===== src/rtl/mips_pkg.sv =====
// Shared MIPS front-end definitions: instruction field positions, opcodes and fetch FSM states.
package mips_pkg;
  localparam int INSTR_W = 32;
  localparam int OP_MSB  = 31;
  localparam int OP_LSB  = 26;
  localparam int OP_W    = OP_MSB - OP_LSB + 1;

  localparam logic [31:0] RESET_PC_DEFAULT = 32'h0000_0000;

  localparam logic [OP_W-1:0] R_TYPE = 6'h00;
  localparam logic [OP_W-1:0] ADDI   = 6'h08;
  localparam logic [OP_W-1:0] ANDI   = 6'h0C;
  localparam logic [OP_W-1:0] ORI    = 6'h0D;
  localparam logic [OP_W-1:0] SLTI   = 6'h0A;
  localparam logic [OP_W-1:0] LW     = 6'h23;
  localparam logic [OP_W-1:0] SW     = 6'h2B;
  localparam logic [OP_W-1:0] BEQ    = 6'h04;

  // FETCH: nothing outstanding; WAIT: response will be kept; DROP: response will be discarded
  typedef enum logic [1:0] {FETCH, WAIT, DROP} fetch_state_t;

  function automatic logic [OP_W-1:0] opcode_of(input logic [INSTR_W-1:0] instr);
    return instr[OP_MSB:OP_LSB];
  endfunction
endpackage


===== src/rtl/instr_skid_queue.sv =====
// Two-entry shift queue of {instr, pc_plus4}; slot 0 is always the head so outputs come straight from flops.
// Flush beats push; a push alongside a pop on a full queue is accepted.
module instr_skid_queue
  import mips_pkg::*;
#(
  parameter int ADDR_W = 32
) (
  input  logic               clk,
  input  logic               rst_n,
  input  logic               push,
  input  logic               pop,
  input  logic               flush,
  input  logic [INSTR_W-1:0] push_instr,
  input  logic [ADDR_W-1:0]  push_pc_plus4,
  output logic [INSTR_W-1:0] head_instr,
  output logic [ADDR_W-1:0]  head_pc_plus4,
  output logic [1:0]         count
);
  logic [INSTR_W-1:0] instr_q [2];
  logic [ADDR_W-1:0]  pc_q    [2];
  logic               do_pop;
  logic               do_push;
  logic [1:0]         after_pop;

  assign do_pop        = pop && (count != 2'd0);
  assign after_pop     = count - {1'b0, do_pop};
  assign do_push       = push && (after_pop != 2'd2);
  assign head_instr    = instr_q[0];
  assign head_pc_plus4 = pc_q[0];

  always_ff @(posedge clk or negedge rst_n) begin
    if (!rst_n) begin
      count      <= 2'd0;
      instr_q[0] <= '0;
      instr_q[1] <= '0;
      pc_q[0]    <= '0;
      pc_q[1]    <= '0;
    end else if (flush) begin
      count <= 2'd0;
    end else begin
      if (do_pop) begin
        instr_q[0] <= instr_q[1];
        pc_q[0]    <= pc_q[1];
      end
      // New entry lands in the first free slot after the shift
      if (do_push) begin
        if (after_pop == 2'd0) begin
          instr_q[0] <= push_instr;
          pc_q[0]    <= push_pc_plus4;
        end else begin
          instr_q[1] <= push_instr;
          pc_q[1]    <= push_pc_plus4;
        end
      end
      count <= after_pop + {1'b0, do_push};
    end
  end
endmodule


===== src/rtl/instruction_fetch.sv =====
// MIPS fetch stage: owns the PC, issues one outstanding word request, buffers up to two returned instructions.
// Request is combinational from state/credit; if_* are registered; stall holds the head, branch flushes and redirects.
module instruction_fetch
  import mips_pkg::*;
#(
  parameter int                ADDR_W   = 32,
  parameter logic [ADDR_W-1:0] RESET_PC = ADDR_W'(RESET_PC_DEFAULT)
) (
  input  logic               clk,
  input  logic               rst_n,
  output logic               imem_req_valid,
  input  logic               imem_req_ready,
  output logic [ADDR_W-1:0]  imem_req_addr,
  input  logic               imem_rsp_valid,
  input  logic [INSTR_W-1:0] imem_rsp_data,
  input  logic               stall,
  input  logic               branch_taken,
  input  logic [ADDR_W-1:0]  branch_target,
  output logic               if_valid,
  output logic [INSTR_W-1:0] if_instr,
  output logic [OP_W-1:0]    if_op,
  output logic [ADDR_W-1:0]  if_pc_plus4
);
  fetch_state_t state;
  logic [ADDR_W-1:0] pc;
  logic [1:0]        q_count;
  logic [2:0]        credit_used;
  logic              outstanding;
  logic              pop;
  logic              push;
  logic              req_fire;

  assign outstanding = (state != FETCH);
  assign if_valid    = (q_count != 2'd0);
  assign pop         = if_valid && !stall;
  assign credit_used = {1'b0, q_count} + {2'b00, outstanding} - {2'b00, pop};

  // A response in WAIT frees the outstanding slot, so a follow-on request may issue that same cycle
  assign imem_req_valid = rst_n && !branch_taken && (credit_used < 3'd2) &&
                          ((state == FETCH) || ((state == WAIT) && imem_rsp_valid));
  assign imem_req_addr  = pc;
  assign req_fire       = imem_req_valid && imem_req_ready;

  // pc already advanced past the outstanding request, so it equals that request's address + 4
  assign push = (state == WAIT) && imem_rsp_valid && !branch_taken;

  instr_skid_queue #(.ADDR_W(ADDR_W)) u_queue (
    .clk           (clk),
    .rst_n         (rst_n),
    .push          (push),
    .pop           (pop),
    .flush         (branch_taken),
    .push_instr    (imem_rsp_data),
    .push_pc_plus4 (pc),
    .head_instr    (if_instr),
    .head_pc_plus4 (if_pc_plus4),
    .count         (q_count)
  );

  assign if_op = opcode_of(if_instr);

  always_ff @(posedge clk or negedge rst_n) begin
    if (!rst_n) begin
      state <= FETCH;
      pc    <= RESET_PC;
    end else if (branch_taken) begin
      pc    <= branch_target & ~ADDR_W'(3);
      state <= (outstanding && !imem_rsp_valid) ? DROP : FETCH;
    end else begin
      if (req_fire) pc <= pc + ADDR_W'(4);
      case (state)
        FETCH:   if (req_fire) state <= WAIT;
        WAIT:    if (imem_rsp_valid && !req_fire) state <= FETCH;
        DROP:    if (imem_rsp_valid) state <= FETCH;
        default: state <= FETCH;
      endcase
    end
  end
endmodule


===== config.mk =====
export PLATFORM = ihp-sg13g2
export DESIGN_NAME = instruction_fetch
export DESIGN_NICKNAME = d
export VERILOG_FILES = /design/src/rtl/mips_pkg.sv /design/src/rtl/instr_skid_queue.sv /design/src/rtl/instruction_fetch.sv
export SDC_FILE = /design/constraint.sdc
export NUM_CORES = 1
export LEC_CHECK = 0
export BUFFER_PORTS_ARGS = -buffer_cell sg13g2_buf_2
export CAP_MARGIN = 20
export CORE_ASPECT_RATIO = 0.6
export CORE_MARGIN = 20
export CORE_UTILIZATION = 30
export DETAILED_ROUTE_END_ITERATION = 16
export PLACE_DENSITY_LB_ADDON = 0.08
export SLEW_MARGIN = 10
export SYNTH_ARGS = -nofsm -noshare
export SYNTH_HDL_FRONTEND = slang
export SYNTH_SLANG_ARGS = --single-unit

===== constraint.sdc =====
create_clock -name clk -period 1.71 [get_ports clk]
set_input_delay 0.342 -clock clk [delete_from_list [all_inputs] [get_ports clk]]
set_output_delay 0.342 -clock clk [all_outputs]
set_load 0.1 [all_outputs]

After elaboration in Yosys (flattened, before gate mapping)

Cells that the tools add are included.

Flip-flop bits (word level): 164
Input port bits: 70
Output and inout bits: 104
Logic and storage cells: 61

$add $sub $neg: 5
$lt $le $gt $ge: 1
Eq/ne operators: 6
Multiplexer cells: 17
Bitwise logic cells: 2
Reductions and logical operators: 23

Operator list:

| kind                                                        | number |
|---|---|
| two-way mux 32 bit                                          | 8 |
| two-way mux 64 bit                                          | 2 |
| adder 32 x 3 -> 32 bit (second input constant)              | 1 |
| two-way mux 2 bit                                           | 6 |
| logical AND 1 bit                                           | 11 |
| inequality test 3 bit (second input constant)               | 2 |
| case mux 2 bit (3 select lines)                             | 1 |
| AND reduction 3 bit                                         | 2 |
| nonzero test 2 bit                                          | 3 |
| logical NOT 1 bit                                           | 4 |
| logical NOT 2 bit                                           | 2 |
| adder 2 x 1 -> 3 bit                                        | 1 |
| less-than comparator 3 x 2 -> 1 bit (second input constant) | 1 |
| inequality test 3 x 2 -> 1 bit (second input constant)      | 1 |
| subtractor 3 x 1 -> 3 bit                                   | 1 |
| adder 2 x 1 -> 2 bit                                        | 1 |
| == test 2 x 1 -> 1 bit (second input constant)              | 1 |
| == test 2 bit (second input constant)                       | 1 |
| inequality test 2 bit (second input constant)               | 1 |
| inverter 1 bit                                              | 2 |
| subtractor 2 x 1 -> 2 bit                                   | 1 |
| logical OR 1 bit                                            | 1 |

Longest topological paths before layout

Depth in word-level cells: 12
Gate-level depth with buffers: 11
Gate-level depth less buffers: 6

Cells and area by module

Synthesis repeated with hierarchy kept, for this count alone.

Cell total of the unflattened synthesis: 860
Area, all modules: 15345.4 sq um

By module, submodules not included:

| module            | instances | cells each | area an instance (sq um) | seq. area each (sq um) |
|---|---|---|---|---|
| instr_skid_queue  | 1         | 593        | 11644.8                  | 6368.5 |
| instruction_fetch | 1         | 267        | 3700.7                   | 1567.6 |

Worst setup path after synthesis

No wires, ideal clock.

Path kind: input-to-output
From: input port stall
To: output port imem_req_valid
Arrival: 1.426 ns
Required time: 1.368 ns
Path slack: -0.058 ns
Stages: 6
Buffers on the path: 2
Path through: and2_1 a21oi_2 a21oi_1 buf_4 buf_2 nor2_1

Cells in the longest elaborated chain, start to end: 6

Ends and longest elaborated chain:

| item                                | RTL line                | text |
|---|---|---|
| start, declared                     | instruction_fetch.sv:16 | `input logic stall,` |
| logical NOT 1 bit                   | instruction_fetch.sv:35 | `assign pop = if_valid && !stall;` |
| logical AND 1 bit                   | instruction_fetch.sv:35 |  |
| subtractor 3 x 1 -> 3 bit           | instruction_fetch.sv:36 | `assign credit_used = {1'b0, q_count} + {2'b00, outstanding} - {2'b00, pop};` |
| less-than comparator 3 x 2 -> 1 bit | instruction_fetch.sv:39 | `assign imem_req_valid = rst_n && !branch_taken && (credit_used < 3'd2) &&` |
| logical AND 1 bit (2 in a row)      | instruction_fetch.sv:39 |  |
| end, declared                       | instruction_fetch.sv:11 | `output logic imem_req_valid,` |

No other way between the ends.

Worst setup path after layout

From: register u_queue.count[0]
To: output port imem_req_valid

Cells in the longest elaborated chain, start to end: 6
Elaborated cells on any way between the ends: 7
Classes of those cells: add/sub: 2; order compare: 1; reduce/logical: 4

Ends and longest elaborated chain:

| item                                                                         | RTL line                | text |
|---|---|---|
| start, declared                                                              | instr_skid_queue.sv:17  | `output logic [1:0] count` |
| start signal, assigned                                                       | instr_skid_queue.sv:55  | `count <= after_pop + {1'b0, do_push};` |
| parallel branches: the longest is 2 deep, another holds adder 2 x 1 -> 3 bit | --                      |  |
| subtractor 3 x 1 -> 3 bit *                                                  | instruction_fetch.sv:36 |  |
| less-than comparator 3 x 2 -> 1 bit *                                        | instruction_fetch.sv:39 |  |
| logical AND 1 bit * (2 in a row)                                             | instruction_fetch.sv:39 |  |

Mark *: on every way between the ends.

==> impl_results.md <==
- Min Hold Slack: approximately 0.22 ns
- Synthesized area: between 10000 and 15000 um^2
- Vias in the first global route: approximately 6600
- Drt total wl: 34500 um
- Hold Path Class: in2reg
- Layout cell share with drive strength beyond 1: a little over a quarter
- Reg2reg end: imem_req_addr[5]$_DFFE_PN0P_
- Max-Slew Margin vs Limit: a little under 90%
- CTS clk-pin slew, worst paths: approximately 0.020 ns
- Vias per inst: ~6.3
- Setup CP Type: reg2out
- Failing checks: fanout limit
- Average size of a mapped cell: ~18 um^2
- DP Wirelength: between 20000 and 30000 um
- Die Area: around 67000 um^2
- GRT Total Usage: 6.74%
- Critical path buffers and inverters: 2
- Worst R2R Setup Slack: between 0.2 and 0.25 ns
- Yosys warns: 1
- VDD IR-drop max: ~0.006 V
- RSZ-0062 raised after global routing: false
- Num CTS Buffers: 49
- Area delta synth->final: 24.6%
- Clock latency at the later pin of the worst-skew pair: between 0.2 and 0.3 ns
- Min Tclk post-route: 1.61 ns
- Ports: about 170
- Critical R2R Launch: u_queue.count[0]$_DFF_PN0_
- CP required: between 1 and 1.5 ns
- Post-Syn Instances: 770
- Port Buffer Count: ~170
- Hold_sp: branch_target[19]
- CP cell instances: and2_1, a21oi_2, a21oi_2, buf_1, nor2_2, buf_16
- Setup TNS: 0 ns
- Max Cap Viol: 0
- Fmax: roughly 620 MHz
- CP Launch Type: flop
- CTS tree: built
- Reg2Reg Depth: 7
- Final nets: 1047
- Max-slew violations: 0
- Hold-fix buffers, CTS: 0
- Antenna Nets Post-Route: 0
- Slew @ Worst Pin: roughly 0.31 ns
- Clock sink count: 160
- Critical path endpoint category: output pin
- Tot Pwr: about 0.013 W
- Pwr Density: approximately 740 nW/um^2
- Largest delay share family, worst path: simple AND/OR/NAND/NOR gates
- Critical path arrival: about 1.3 ns
- Routed length per instance: roughly 35 um
- DR pass1 iterations: 4
- Placer's final routability congestion estimate: around 0.52
- Antenna cells: 0
- Core area: between 40000 and 50000 um^2
- Width of the die: 321 um
- Initial DRC Count: between 200 and 250
- Vias post-DR: ~6200
- Die Ht: 209 um
- Most frequent CP cell: a21oi_2
- Hold Path Depth: 3
- Total gr overflow: 0
- Pleak: around 1900 nW
- Clock Tree Buf Depth: 3
- Initial core utilization: between 30 and 40%
- Filler cells: around 2800
- Core Util, Final: between 30% and 40%
- Slowest Stage Delay on Critical Path: ~0.23 ns
- H-tree lvl count: 5
- Drt drc: 0
- Tap cells: 0
- Pins over their fanout limit: 1
- Largest net degree at the start of global routing: 17
- Slowest CP cell: dfrbpq_1
- Outcome: finished with violations
- Initial antenna violation count: 0
- Final Hold Fails: 0
- Setup crit start: u_queue.count[0]$_DFF_PN0_
- First-pass GRT wire length: 50800 um
- Clock Skew: roughly 0.0052 ns
- Final setup violating endpoints: 0
- Register bit count reported by yosys: 160
- Sequential share of the synthesized area: 55.2%
- Final period util: between 90 and 100%
- Clk root buf: buf_16
- Hold path endpoint: imem_req_addr[19]$_DFFE_PN0P_
- CP Max Fanout: 8
- FP Rows: 43
- Yosys cell types: 33
[metrics by stage]
stage               area (um^2)  setup slack (ns)  std cells
floorplan                 14200            0.0505        771
global placement          15500            0.0290        925
detailed placement        15500            0.0161        925
CTS                       17700            0.0508        974
global route              17700          0.000405        975
finish                    17700             0.103        975
[worst reg2reg max path, delay by kind of cell (launching register included)]
family,cells,stage delay [ns]
simple gates,3,0.54
compound gates,2,0.31
flops,1,0.23
buf+inv,1,0.19
xor+xnor,1,0.09
[cells by family (layout without fill, tap and decap cells)]
kind of cell	count (synthesis)	after routing	share of synthesized area, %
buffers and inverters	156	360	10.3
DFF	160	160	55.2
other	1	2	0.0511
muxes	69	69	8.81
and+or+nand+nor	189	189	11.7
AOI/OAI and AO/OA	185	185	12.9
xor gates and xnor gates	10	10	1.02
[timing repair]
action,in CTS,in global routing
resized for setup,1,0
setup buffers,0,1
setup endpoints to repair,1,5
pin swaps,0,1
[sequential cells by signal, summed over array words and instances (netlist names)]
name / flops
u_queue.head_instr: 32
u_queue.head_pc_plus4: 32
u_queue.instr_q: 32
imem_req_addr: 30
u_queue.pc_q: 30
state: 2
u_queue.count: 2
[layer usage]
metal / vias up / GRT usage [%] / routed length (um) / share of wire (%)
Metal5: - / 0 / 0 / 0
Metal4: 0 / 0 / 436 / 1.3
Metal3: 95 / 11.5 / 15800 / 46
Metal2: 2881 / 16.0 / 18200 / 53
Metal1: 3176 / - / - / -
[how the worst max path moves through the flow]
stage	to	slack, ns	depth (start not counted)
after global placement	u_queue.head_instr[21]$_DFFE_PN0P_	0.03	9
after CTS	imem_req_valid	0.05	6
after global routing	imem_req_valid	0.0004	6
final	imem_req_valid	0.10	6
after detailed placement	imem_req_addr[8]$_DFFE_PN0P_	0.02	9
after floorplan	imem_req_addr[25]$_DFFE_PN0P_	0.05	8
[where the power goes]
part / switching, W / internal [W]
clock network: 0.00151 / 0.00415
logic: 0.00149 / 0.000348
registers: 0.000152 / 0.00547
total: 0.00315 / 0.00997
[cells in the final DEF, fill, tap and decap left out, types with 4 or more instances in the layout]
cell	instances
nor3_2	4
inv_1	18
nor2b_1	7
nand2_1	96
xnor2_1	6
buf_4	9
buf_8	4
mux2_1	69
nor4_1	6
nand3_1	15
and2_1	6
a22oi_1	77
buf_16	50
nor2_1	14
buf_2	181
a21oi_1	15
and4_1	5
nor3_1	13
dfrbpq_1	160
xor2_1	4
nand4_1	5
o21ai_1	87
buf_1	98
[synth_stat cells]
| cell type | instances | area [um^2] |
|---|---|---|
| nand2b_1 | 2 | 18.1 |
| mux2_1 | 69 | 1250 |
| nand4_1 | 5 | 54.4 |
| buf_8 | 12 | 283 |
| nor2_2 | 2 | 21.8 |
| nand3_1 | 15 | 136 |
| xnor2_1 | 6 | 87.1 |
| and3_1 | 3 | 38.1 |
| a21oi_1 | 16 | 145 |
| nor3_1 | 13 | 118 |
| inv_1 | 18 | 98.0 |
| dfrbpq_1 | 160 | 7840 |
| a22oi_1 | 77 | 835 |
| or2_1 | 1 | 9.07 |
| nand2_2 | 3 | 32.7 |
| nor2b_1 | 7 | 63.5 |
| and2_1 | 6 | 54.4 |
| nand2_1 | 96 | 697 |
| o21ai_1 | 87 | 789 |
| buf_2 | 22 | 200 |
| buf_1 | 86 | 624 |
| a221oi_1 | 2 | 29.0 |
| xor2_1 | 4 | 58.1 |
| and4_1 | 5 | 72.6 |
| nor4_2 | 3 | 65.3 |
| buf_4 | 18 | 261 |
| nand3b_1 | 3 | 38.1 |
| nor3_2 | 4 | 65.3 |
| a21oi_2 | 1 | 14.5 |
| tielo | 1 | 7.26 |
| a21o_1 | 2 | 25.4 |
| nor2_1 | 15 | 109 |
| nor4_1 | 6 | 65.3 |
[final cells by class]
type,count,area [um^2],area share [%]
Clock buffer,49,2220,12.6
Sequential cell,160,7840,44.3
Multi-Input combinational cell,453,4910,27.7
Inverter,18,98.0,0.553
Tie cell,2,14.5,0.0820
Timing Repair Buffer,293,2620,14.8
Note: power is estimated with default switching activity, not from simulation.
